File: config.mk
export PLATFORM = asap7
export DESIGN_NAME = axis_sum_sched
export DESIGN_NICKNAME = d
export VERILOG_FILES = /design/src/rtl/axis_sum_pkg.sv /design/src/rtl/axis_sum_watchdog.sv /design/src/rtl/axis_sum_sched.sv
export SDC_FILE = /design/constraint.sdc
export NUM_CORES = 1
export LEC_CHECK = 0
export BUFFER_PORTS_ARGS = -buffer_cell BUFx2_ASAP7_75t_R
export CORE_MARGIN = 2
export CORE_UTILIZATION = 40
export CORNER = BC
export DETAILED_ROUTE_END_ITERATION = 7
export PLACE_DENSITY = 0.7
export SYNTH_ARGS = -nofsm -noshare
export SYNTH_HDL_FRONTEND = slang
export SYNTH_SLANG_ARGS = --single-unit
File: constraint.sdc
# times in ps, capacitances in fF
create_clock -name clk -period 500 [get_ports clk]
set_clock_uncertainty 5 [all_clocks]
set_input_delay 100 -clock clk [delete_from_list [all_inputs] [get_ports clk]]
set_output_delay 100 -clock clk [all_outputs]
set_load 10 [all_outputs]
File: src/rtl/axis_sum_pkg.sv
// ============================================================================
// Module : axis_sum_pkg
// Brief  : Shared types and constants for the complex summing scheduler.
// Rev    : 1.0 - initial release
// ============================================================================
`default_nettype none

package axis_sum_pkg;

    typedef enum logic [1:0] {
        IDLE  = 2'd0,
        ALIGN = 2'd1,
        RUN   = 2'd2
    } state_t;

    // Lane index = 2*channel + imag
    localparam int CH00_RE = 0;
    localparam int CH00_IM = 1;
    localparam int CH01_RE = 2;
    localparam int CH01_IM = 3;
    localparam int CH20_RE = 4;
    localparam int CH20_IM = 5;
    localparam int CH21_RE = 6;
    localparam int CH21_IM = 7;

    localparam int c_DEF_NUM_LANES = 8;
    localparam int c_DEF_FRAME_LEN = 256;
    localparam int c_DEF_CNT_WIDTH = 16;
    localparam int c_DEF_TIMEOUT   = 1024;

endpackage

`default_nettype wire

File: src/rtl/axis_sum_watchdog.sv
// ============================================================================
// Module : axis_sum_watchdog
// Brief  : Counts consecutive partial-valid cycles; pulses expire on the
//          TIMEOUT-th one.
// Rev    : 1.0 - initial release
// ============================================================================
`default_nettype none

module axis_sum_watchdog #(
    parameter int TIMEOUT = 1024
) (
    input  logic clk,
    input  logic rst,
    input  logic i_any_v,
    input  logic i_all_v,
    input  logic i_clr,
    output logic o_expire
);

    localparam int c_WIDTH = (TIMEOUT > 2) ? $clog2(TIMEOUT) : 1;
    localparam logic [c_WIDTH-1:0] c_LAST = c_WIDTH'(TIMEOUT - 1);

    logic [c_WIDTH-1:0] r_cnt;
    logic               w_partial;

    assign w_partial = i_any_v & ~i_all_v & ~i_clr;
    assign o_expire  = w_partial & (r_cnt == c_LAST);

    always_ff @(posedge clk) begin
        if (rst || !w_partial || o_expire) begin
            r_cnt <= '0;
        end else begin
            r_cnt <= r_cnt + c_WIDTH'(1);
        end
    end

endmodule

`default_nettype wire

File: src/rtl/axis_sum_sched.sv
// ============================================================================
// Module : axis_sum_sched
// Brief  : Aligns 8 AXIS lanes to a frame boundary and issues joined beats.
//          Optional statistics counters: define AXIS_SUM_SCHED_STATS_EN.
// Rev    : 1.0 - initial release
// ============================================================================
`default_nettype none

module axis_sum_sched
    import axis_sum_pkg::*;
#(
    parameter int NUM_LANES = c_DEF_NUM_LANES,
    parameter int FRAME_LEN = c_DEF_FRAME_LEN,
    parameter int CNT_WIDTH = c_DEF_CNT_WIDTH,
    parameter int TIMEOUT   = c_DEF_TIMEOUT
) (
    input  logic                 clk,
    input  logic                 rst,
    input  logic                 i_cfg_enable,
    input  logic [NUM_LANES-1:0] i_s_tvalid,
    input  logic [NUM_LANES-1:0] i_s_tlast,
    output logic [NUM_LANES-1:0] o_s_tready,
    input  logic                 i_dp_ready,
    output logic                 o_dp_fire,
    output logic                 o_dp_tlast,
    output logic                 o_busy,
    output logic                 o_aligned,
    output logic [CNT_WIDTH-1:0] o_beat_cnt,
    output logic [CNT_WIDTH-1:0] o_frame_cnt,
    output logic                 o_err_misalign,
    output logic                 o_err_timeout,
    input  logic                 i_err_clear
`ifdef AXIS_SUM_SCHED_STATS_EN
   ,output logic [CNT_WIDTH-1:0] o_drop_cnt,
    output logic [CNT_WIDTH-1:0] o_stall_cnt
`endif
);

    localparam logic [CNT_WIDTH-1:0] c_LAST_BEAT = CNT_WIDTH'(FRAME_LEN - 1);

    state_t                 r_state, w_state_nxt;
    logic [NUM_LANES-1:0]   r_lane_seen, w_lane_seen_nxt;
    logic [CNT_WIDTH-1:0]   r_beat_cnt, w_beat_cnt_nxt;
    logic [CNT_WIDTH-1:0]   r_frame_cnt, w_frame_cnt_nxt;
    logic                   r_err_mis, w_err_mis_nxt;
    logic                   r_err_to, w_err_to_nxt;
    logic                   r_stop_pend, w_stop_pend_nxt;

    logic                   w_all_v, w_any_v, w_fire, w_last_beat;
    logic                   w_tlast_ok, w_misalign, w_expire;
    logic [NUM_LANES-1:0]   w_tready, w_hs;

    assign w_all_v     = &i_s_tvalid;
    assign w_any_v     = |i_s_tvalid;
    assign w_last_beat = (r_beat_cnt == c_LAST_BEAT);
    assign w_fire      = (r_state == RUN) & w_all_v & i_dp_ready & ~rst;
    assign w_tlast_ok  = w_last_beat ? (&i_s_tlast) : ~(|i_s_tlast);
    assign w_misalign  = w_fire & ~w_tlast_ok;
    assign w_hs        = i_s_tvalid & w_tready;

    always_comb begin
        w_tready = '0;
        if (!rst) begin
            case (r_state)
                ALIGN:   w_tready = ~r_lane_seen;
                RUN:     w_tready = {NUM_LANES{w_fire}};
                default: w_tready = '0;
            endcase
        end
    end

    assign o_s_tready     = w_tready;
    assign o_dp_fire      = w_fire;
    assign o_dp_tlast     = w_fire & w_last_beat;
    assign o_busy         = (r_state != IDLE);
    assign o_aligned      = (r_state == RUN);
    assign o_beat_cnt     = r_beat_cnt;
    assign o_frame_cnt    = r_frame_cnt;
    assign o_err_misalign = r_err_mis;
    assign o_err_timeout  = r_err_to;

    axis_sum_watchdog #(
        .TIMEOUT (TIMEOUT)
    ) u_watchdog (
        .clk      (clk),
        .rst      (rst),
        .i_any_v  (w_any_v),
        .i_all_v  (w_all_v),
        .i_clr    (r_state != RUN),
        .o_expire (w_expire)
    );

    always_comb begin
        w_state_nxt     = r_state;
        w_lane_seen_nxt = r_lane_seen;
        w_beat_cnt_nxt  = r_beat_cnt;
        w_frame_cnt_nxt = r_frame_cnt;
        w_stop_pend_nxt = r_stop_pend;
        case (r_state)
            IDLE: begin
                if (i_cfg_enable) begin
                    w_state_nxt     = ALIGN;
                    w_lane_seen_nxt = '0;
                end
            end
            ALIGN: begin
                w_lane_seen_nxt = r_lane_seen | (w_hs & i_s_tlast);
                if (!i_cfg_enable) begin
                    w_state_nxt = IDLE;
                end else if (&w_lane_seen_nxt) begin
                    w_state_nxt     = RUN;
                    w_beat_cnt_nxt  = '0;
                    w_stop_pend_nxt = 1'b0;
                end
            end
            RUN: begin
                w_stop_pend_nxt = ~i_cfg_enable;
                if (w_fire) begin
                    if (w_last_beat) begin
                        w_beat_cnt_nxt  = '0;
                        w_frame_cnt_nxt = r_frame_cnt + CNT_WIDTH'(1);
                    end else begin
                        w_beat_cnt_nxt  = r_beat_cnt + CNT_WIDTH'(1);
                    end
                end
                // The misaligned beat's tlast bits tell which lanes already hit their boundary
                if (w_misalign) begin
                    w_state_nxt     = ALIGN;
                    w_lane_seen_nxt = i_s_tlast;
                end else if (w_expire) begin
                    w_state_nxt     = ALIGN;
                    w_lane_seen_nxt = '0;
                end else if (r_stop_pend &&
                             ((w_fire && w_last_beat) ||
                              (!w_fire && r_beat_cnt == '0))) begin
                    w_state_nxt = IDLE;
                end
            end
            default: w_state_nxt = IDLE;
        endcase
    end

    assign w_err_mis_nxt = w_misalign | (r_err_mis & ~i_err_clear);
    assign w_err_to_nxt  = w_expire   | (r_err_to  & ~i_err_clear);

    always_ff @(posedge clk) begin
        if (rst) begin
            r_state     <= IDLE;
            r_lane_seen <= '0;
            r_beat_cnt  <= '0;
            r_frame_cnt <= '0;
            r_err_mis   <= 1'b0;
            r_err_to    <= 1'b0;
            r_stop_pend <= 1'b0;
        end else begin
            r_state     <= w_state_nxt;
            r_lane_seen <= w_lane_seen_nxt;
            r_beat_cnt  <= w_beat_cnt_nxt;
            r_frame_cnt <= w_frame_cnt_nxt;
            r_err_mis   <= w_err_mis_nxt;
            r_err_to    <= w_err_to_nxt;
            r_stop_pend <= w_stop_pend_nxt;
        end
    end

`ifdef AXIS_SUM_SCHED_STATS_EN
    logic [CNT_WIDTH-1:0] r_drop_cnt, r_stall_cnt;
    logic [CNT_WIDTH:0]   w_drop_sum;

    assign w_drop_sum = {1'b0, r_drop_cnt} + (CNT_WIDTH+1)'($countones(w_hs));

    always_ff @(posedge clk) begin
        if (rst || i_err_clear) begin
            r_drop_cnt  <= '0;
            r_stall_cnt <= '0;
        end else begin
            if (r_state == ALIGN) begin
                r_drop_cnt <= w_drop_sum[CNT_WIDTH] ? '1 : w_drop_sum[CNT_WIDTH-1:0];
            end
            if (r_state == RUN && w_all_v && !i_dp_ready && r_stall_cnt != '1) begin
                r_stall_cnt <= r_stall_cnt + CNT_WIDTH'(1);
            end
        end
    end

    assign o_drop_cnt  = r_drop_cnt;
    assign o_stall_cnt = r_stall_cnt;
`endif

endmodule

`default_nettype wire

### After elaboration in Yosys (flattened, before gate mapping)

Cells that the tools add are included.

* add/subtract/negate cells: 3
* equal/unequal tests: 12
* reductions and logical operators: 23
* multiplexer cells: 22
* bitwise operators: 23

Operator list (number)
* 16-bit 2-to-1 mux: 4
* 16-bit by 1-bit adder with 16-bit output, second input constant: 2
* 8-bit 2-to-1 mux: 4
* 16-bit case mux with 2 select lines: 1
* 8-bit case mux with 3 select lines: 1
* 8-bit AND reduction: 3
* 8-bit bitwise AND: 2
* 16-bit by 8-bit equality test with 1-bit output, second input constant: 1
* 16-bit zero test: 1
* 8-bit case mux with 2 select lines: 1
* 8-bit OR reduction: 2
* 2-bit 2-to-1 mux: 6
* 3-bit AND reduction: 4
* 10-bit by 1-bit adder with 10-bit output, second input constant: 1
* 1-bit bitwise AND: 10
* 10-bit equality test, second input constant: 1
* 2-bit inequality test, second input constant: 4
* 8-bit inverter: 1
* 8-bit OR: 1
* 1-bit inverter: 7
* 2-bit case mux with 3 select lines: 1
* 4-bit by 1-bit inequality test with 1-bit output, second input constant: 1
* 4-bit AND reduction: 1
* 2-bit nonzero test: 2
* 13 further kinds: 21

* logic and storage cells: 91
* output and inout bits: 46
* input port bits: 21
* register bits: 55

### Logic depth before layout (Yosys ltp)

Gate-level depths: netlist of run 1.

* depth after elaboration: 13
* depth in mapped cells: 10
* gate-level depth less buffers: 7

### Modules after synthesis

From an unflattened synthesis of run 1, not the netlist that was laid out.

* cells, all modules: 385
* area, all modules: 46.714 um^2

By module, submodules not included
* axis_sum_sched: seq. area each 13.122 um^2, cells each 342, times used 1, area an instance 40.460 um^2
* axis_sum_watchdog: seq. area each 2.916 um^2, cells each 43, times used 1, area an instance 6.255 um^2

### Worst setup path before layout of run 1

OpenSTA, ideal clock, no wires.

* path type: input -> register
* from: input port rst
* to: register r_beat_cnt[6] (netlist: o_beat_cnt[6])
* arrival time: 343.7 ps
* buffers on the path: 3
* setup slack: 136.4 ps
* setup time: 14.9 ps
* stages: 10
* data required time: 480.1 ps
* cells stage by stage: BUFx3 -> INVx1 -> AND3x1 -> BUFx2 -> AO221x1 -> AND4x1 -> AOI21x1 -> BUFx2 -> OR5x1 -> AOI21x1

* cells in the longest elaborated chain, start to end: 10
* elaborated cells on any way between the ends: 11
* classes of those cells: eq/ne: 2; mux: 2; bitwise: 5; reduce/logical: 2

RTL lines
* start, declared: RTL line axis_sum_sched.sv:18 `input logic rst,`
* 1-bit inverter: RTL line axis_sum_sched.sv:56 `assign w_fire = (r_state == RUN) & w_all_v & i_dp_ready & ~rst;`
* 1-bit bitwise AND: RTL line axis_sum_sched.sv:56
* 8-bit case mux with 2 select lines: RTL line axis_sum_sched.sv:64 `case (r_state)`
* 8-bit 2-to-1 mux: RTL line axis_sum_sched.sv:63 `if (!rst) begin`
* 8-bit bitwise AND: RTL line axis_sum_sched.sv:59 `assign w_hs = i_s_tvalid & w_tready;`
* 8-bit bitwise AND: RTL line axis_sum_sched.sv:107 `w_lane_seen_nxt = r_lane_seen | (w_hs & i_s_tlast);`
* 8-bit OR: RTL line axis_sum_sched.sv:107
* 8-bit AND reduction: RTL line axis_sum_sched.sv:110 `end else if (&w_lane_seen_nxt) begin`
* 2-bit inequality test (no line)
* 4-bit AND reduction (no line)
* end signal, assigned: RTL line axis_sum_sched.sv:158 `r_beat_cnt <= w_beat_cnt_nxt;`
* end, declared: RTL line axis_sum_sched.sv:43 `logic [CNT_WIDTH-1:0] r_beat_cnt, w_beat_cnt_nxt;`

Parallel ways exist; a longest one is shown, timed or not.
A chain may end at the register's enable or synchronous reset.

### Final worst setup path of run 1

* from: register r_state[0]
* to: output port o_dp_tlast

* cells in the longest elaborated chain, start to end: 5

RTL lines
* start, declared: RTL line axis_sum_sched.sv:41 `state_t r_state, w_state_nxt;`
* start signal, assigned: RTL line axis_sum_sched.sv:156 `r_state <= w_state_nxt;`
* 2-bit equality test: RTL line axis_sum_sched.sv:56
* 1-bit bitwise AND (3 in series): RTL line axis_sum_sched.sv:56
* 1-bit bitwise AND: RTL line axis_sum_sched.sv:74 `assign o_dp_tlast = w_fire & w_last_beat;`
* end, declared: RTL line axis_sum_sched.sv:25 `output logic o_dp_tlast,`

Every way passes these cells.

==> results of run 1 <==
==> flip-flops by register name, indices dropped and copies added, names as in the netlist <==
name              cells
o_beat_cnt           16
o_frame_cnt          16
u_watchdog.r_cnt     10
r_lane_seen           8
r_state               2
o_err_misalign        1
o_err_timeout         1
r_stop_pend           1
==> kinds of logic (layout without fill, tap and decap cells) <==
family | Yosys count | in the layout | share of synthesized area (%)
simple gates | 148 | 148 | 31.1
buf+inv | 69 | 125 | 8.01
compound gates | 83 | 83 | 21.2
xor+xnor | 11 | 11 | 3.96
flops | 55 | 55 | 35.7
==> placed cells by master (no fill, tap or decap) <==
| cell type | instances |
|---|---|
| NOR2x1 | 18 |
| CKINVDCx8 | 1 |
| XNOR2x2 | 7 |
| AOI21x1 | 3 |
| AO221x1 | 8 |
| OR4x1 | 13 |
| DFFHQNx1 | 55 |
| AND5x1 | 11 |
| XNOR2x1 | 1 |
| NOR3x1 | 1 |
| OA211x2 | 10 |
| INVx6 | 2 |
| AO21x1 | 16 |
| AOI211x1 | 1 |
| INVx1 | 50 |
| AOI221x1 | 1 |
| XOR2x2 | 3 |
| BUFx2 | 71 |
| AND3x2 | 1 |
| BUFx3 | 1 |
| AND2x2 | 23 |
| AO31x2 | 2 |
| AND4x1 | 10 |
| AO32x1 | 9 |
| NAND2x1 | 17 |
| OR2x2 | 9 |
| AND3x1 | 19 |
| OR5x1 | 10 |
| OAI21x1 | 14 |
| OA21x2 | 19 |
| OR3x1 | 16 |
==> power by group through the flow <==
stage | Sequential [mW] | Clock (mW) | Combinational (mW)
after CTS | 0.169 | 0.0874 | 0.0369
after detailed placement | 0.175 | 0 | 0.0369
final | 0.169 | 0.0862 | 0.0368
after floorplan | 0.174 | 0 | 0.0290
after global routing | 0.170 | 0.0924 | 0.0381
after global placement | 0.175 | 0 | 0.0367
==> stage by stage <==
stage	area [sq um]	setup WS [ps]	hold WS, ps
finish	51.6	67.9	42.0
global route	51.6	52.9	44.1
CTS	51.6	68.3	42.0
detailed placement	50.7	106	40.1
global placement	50.7	110	40.0
floorplan	45.0	136	38.7
==> critical path: stages (launching register included) <==
cell      delay (ps)
DFFHQNx1          74
INVx1             48
OR4x1             41
NOR2x1            41
NAND2x1           27
INVx1             15
BUFx2             28
==> metal layers <==
metal | wire length [microns] | vias up | part of all wire (%) | global-route usage, %
M1 | - | 1414 | - | -
M2 | 393 | 1912 | 40 | 12.4
M3 | 442 | 227 | 45 | 10.3
M4 | 120 | 28 | 12 | 2.67
M5 | 33 | 0 | 3.3 | 1.38
M6 | 0 | 0 | 0 | 0
M7 | 0 | - | 0 | 0
==> cell type report <==
type / count / area (sq um) / share of cell area [%]
sequential: 55 / 16.0 / 31.1
inverter: 50 / 2.19 / 4.24
clock buffer: 5 / 0.365 / 0.707
clock inverter: 3 / 0.554 / 1.07
multi-input combinational: 242 / 25.3 / 49.1
timing repair buffer: 67 / 4.90 / 9.50
tap: 76 / 2.22 / 4.30
==> final timing paths <==
check	depth (start not counted)	slack (ps)	endpoint	startpoint
worst max-delay path	6	68	o_dp_tlast	r_state[0]
worst min register to register	2	42	u_watchdog.r_cnt[8]	u_watchdog.r_cnt[8]
worst min-delay path	2	42	u_watchdog.r_cnt[8]	u_watchdog.r_cnt[8]
worst max register to register	7	112	o_beat_cnt[6]	r_state[0]
==> impl_metrics.py, run 1 <==
metrics = {
    "status": {
        "status": "complete, no violations",
    },
    "yosys": {
        "syn_area_per_cell_sq_um": 0.123,
        "synth_top_area_share_pct": 35.7,
        "ys_warn_count": 1,
        "synth.most_common_cell": "DFFHQNx1",
        "netlist_area_sq_um": 45.0,
        "dominantRegCellSynth": "DFFHQNx1",
        "yosys-top-cells-area": "DFFHQNx1, INVx1, AND2x2",
        "syn-num-nets": 387,
        "yosysSeqAreaShare_pct": 35.7,
        "yosys.area.top_type": "DFFHQNx1",
        "yosys-top-cells-count": "DFFHQNx1, INVx1, AND2x2",
        "ys_ff_latch": 55,
        "async_flop_share_pct": 0,
        "ys_types": 29,
        "syn-instance-count": 366,
    },
    "power": {
        "p_int_uw": 201,
        "switching_share_pct": 31.1,
        "power_frac_comb_pct": 12.6,
        "pwr-share-seq_pct": 57.9,
        "power.switching_uw": 90.9,
        "ir_drop_uv": 1890,
        "leakage_nw": 32.5,
        "report.power.total_uw": 292,
        "power_per_cell_area_nw_per_um2": 5660,
        "pwr-share-clk_pct": 29.5,
    },
    "clock_tree": {
        "clock_sinks": 55,
        "post-cts-setup-buffers": 0,
        "holdBufCountCts": 0,
        "cts_tree": "built",
        "cts_buffers": 5,
        "clockBufferDepth": 2,
        "cts_resized": 0,
        "cts.clk_slew.worst_paths_ps": 45,
        "root_buffer": "BUFx2",
        "cts-htree-levels": 2,
        "clock_latency_ps": 47,
    },
    "timing": {
        "fin_crit_ps": 432,
        "worst_pin_slew_ps": 128,
        "setup_viol": 0,
        "fin_crit_sh_pct": 86.4,
        "finalHoldViolations": 0,
        "rsz0062_at_grt": "false",
        "final_max_slew_viol_count": 0,
        "fin_setup_tns_ps": 0,
        "fmax_mhz": 2310,
        "slew_headroom_pct": 59.9,
    },
    "place": {
        "portBuffers": 66,
        "dp.cells": 490,
        "dp_hpwl_microns": 759,
        "place_congestion": 0.536,
    },
    "worst_setup_path": {
        "critPathCaptureType": "primary output",
        "critPathKind": "register to primary output",
        "path_max_fanout": 14,
        "required_ps": 395,
        "critPathLaunchType": "register",
        "critPathArrivalTime_ps": 327,
    },
    "die": {
        "die_x_microns": 14.6,
        "core-area_sq_um": 108,
        "start_util_pct": 41.6,
        "die_y_microns": 14.6,
        "io_pins": 67,
        "num_rows": 38,
        "dieArea_sq_um": 213,
    },
    "global_route": {
        "overflow": 0,
        "grt_pass1_wl_microns": 1570,
        "grt.total_usage_pct": 5.48,
        "grt_max_degree": 37,
        "grt_pass1_vias": 3254,
    },
    "route": {
        "ant_nets": 0,
        "drtIter0Drc": 104,
        "drc": 0,
        "viasPerCell": 7.19,
        "drt-total-wl_microns": 990,
        "drt-wirelength-per-cell_microns": 1.99,
        "firstDrtPassIters": 3,
        "routed-via-count": 3581,
    },
    "cells_and_area": {
        "area_growth_pct": 14.7,
        "num-nets-final": 442,
        "fill_cells": 577,
        "drive_gt1_share_pct": 35.3,
        "postLayoutCoreUtil_pct": 47.7,
        "n_antenna_cell": 0,
        "fin_cells": 498,
    },
    "run": {
        "drv_cap": 0,
    },
    "worst_hold_path": {
        "hold_class": "register to register",
    },
}
No activity file was read; power rests on OpenSTA's default activity.
==> run 2: changes to the inputs <==
RECOVER_POWER = 50   (was unset)
clock period = 415 ps   (was 500 ps; I/O delays follow)
==> impl_metrics.py, run 2 (synthesis gave the netlist of run 1 again) <==
metrics = {
    "status": {
        "status": "complete, no violations",
    },
    "worst_setup_path": {
        "path_max_fanout": 14,
        "critPathArrivalTime_ps": 297,
        "critPathCaptureType": "primary output",
        "r2r-start": "r_state[1]",
        "critPathLaunchType": "register",
        "critPathKind": "register to primary output",
        "required_ps": 327,
        "rr_endpoint": "o_beat_cnt[11]",
        "cp_cell_sequence": "BUFx2 -> INVx1 -> BUFx3 -> OR4x1 -> NOR2x1 -> NAND2x1 -> INVx1 -> BUFx2",
        "cpPeakStageDelay_ps": 41,
        "path_delay_family": "buffers and inverters",
        "r2r_cells": 8,
        "crit_slowest_cell": "DFFHQNx1",
        "r2r_slack_ps": 77,
        "critPathBufInv": 5,
    },
    "clock_tree": {
        "cts_buffers": 5,
        "cts_resized": 0,
        "holdBufCountCts": 0,
        "clockBufferDepth": 2,
        "cts-htree-levels": 2,
        "clock_latency_ps": 45,
        "cts.clk_slew.worst_paths_ps": 39,
        "cts_tree": "built",
        "clock_sinks": 55,
        "root_buffer": "BUFx2",
        "post-cts-setup-buffers": 0,
    },
    "place": {
        "dp.cells": 494,
        "dp_hpwl_microns": 764,
        "portBuffers": 66,
        "place_congestion": 0.536,
        "pre_cts_ws_ps": 33.1,
        "post_dp_cell_area_sq_um": 51.0,
    },
    "global_route": {
        "overflow": 0,
        "grt_max_degree": 37,
        "grt.total_usage_pct": 5.62,
        "grt_pass1_vias": 3273,
        "use_m3_pct": 10.6,
        "grt_pass1_wl_microns": 1620,
        "grt-busiest-layer": "M2",
        "grt_use_m4_pct": 2.44,
        "grt_use_m2_pct": 13.0,
    },
    "timing": {
        "fin_crit_ps": 385,
        "fin_crit_sh_pct": 92.8,
        "setup_viol": 0,
        "worst_pin_slew_ps": 96.4,
        "rsz0062_at_grt": "false",
        "fmax_mhz": 2600,
        "finalHoldViolations": 0,
        "final_max_slew_viol_count": 0,
        "slew_headroom_pct": 69.9,
        "layout_setup_ws_ps": 29.9,
        "fin_setup_tns_ps": 0,
    },
    "route": {
        "drt-total-wl_microns": 995,
        "ant_nets": 0,
        "viasPerCell": 7.08,
        "drt-wirelength-per-cell_microns": 1.98,
        "routed-via-count": 3552,
        "firstDrtPassIters": 3,
        "drtIter0Drc": 68,
        "drc": 0,
    },
    "die": {
        "num_rows": 38,
        "core-area_sq_um": 108,
        "die_y_microns": 14.6,
        "dieArea_sq_um": 213,
        "die_x_microns": 14.6,
        "io_pins": 67,
        "start_util_pct": 41.6,
    },
    "power": {
        "pwr-share-clk_pct": 26.2,
        "power.switching_uw": 98.1,
        "p_int_uw": 239,
        "power_frac_comb_pct": 14.0,
        "ir_drop_uv": 2430,
        "leakage_nw": 32.6,
        "pwr-share-seq_pct": 59.8,
        "power_per_cell_area_nw_per_um2": 6540,
        "switching_share_pct": 29.1,
    },
    "cells_and_area": {
        "fin_cells": 502,
        "num-nets-final": 446,
        "n_antenna_cell": 0,
        "most-common-layout-cells": "BUFx2, DFFHQNx1, INVx1",
        "drive_gt1_share_pct": 35.9,
        "fill_cells": 571,
        "area_growth_pct": 14.7,
        "mostFrequentLayoutCell": "BUFx2",
        "design_area_sq_um": 51.6,
    },
    "worst_hold_path": {
        "hold_depth": 2,
        "worstHoldEndpoint": "o_frame_cnt[7]",
        "hold_class": "register to register",
        "hold_start": "o_frame_cnt[6]",
    },
    "run": {
        "drv_cap": 0,
    },
}
## run 2: per-stage QoR
stage | utilization [%] | hold slack [ps] | power, mW
after floorplan | - | 38.7 | 0.244
after global placement | 47.2 | 40.0 | 0.256
after detailed placement | 47.2 | 40.3 | 0.257
after CTS | 47.7 | 41.2 | 0.340
after global routing | 47.7 | 43.2 | 0.346
final | 47.7 | 40.8 | 0.337
## run 2: per-layer routing
layer / vias to the layer above / routed length [microns]
M7: - / 0
M6: 0 / 0
M5: 0 / 28
M4: 30 / 115
M3: 226 / 451
M2: 1874 / 399
M1: 1422 / -
## run 2: worst max path at each step
stage	start	endpoint	cells past startpoint
2_1_floorplan	rst	o_beat_cnt[6]	10
6_report	r_state[0]	o_dp_tlast	8
3_5_place_dp	rst	o_beat_cnt[9]	10
4_1_cts	r_state[0]	o_dp_tlast	8
3_3_place_gp	rst	o_beat_cnt[9]	10
5_1_grt	r_state[0]	o_dp_tlast	8
## run 2: final cells by class
type,count,area [sq um],share of cell area [%]
Inverter,50,2.19,4.24
Tap cell,76,2.22,4.30
Sequential cell,55,16.0,31.1
Clock buffer,6,0.437,0.848
Multi-Input combinational cell,242,25.3,49.1
Clock inverter,2,0.146,0.283
Timing Repair Buffer,71,5.22,10.1
## run 2: worst register-to-register path: cells and delay by family, from the launching register on
family	cells	stage delay, ps
buf+inv	2	81
simple gates	2	74
compound gates	4	95
flops	1	73
## run 2: power by group through the flow
stage / sequential, mW / combinational, mW / clock (mW)
floorplan: 0.209 / 0.0350 / 0
global placement: 0.209 / 0.0470 / 0
detailed placement: 0.209 / 0.0473 / 0
CTS: 0.202 / 0.0474 / 0.0909
global route: 0.202 / 0.0489 / 0.0951
finish: 0.202 / 0.0471 / 0.0885
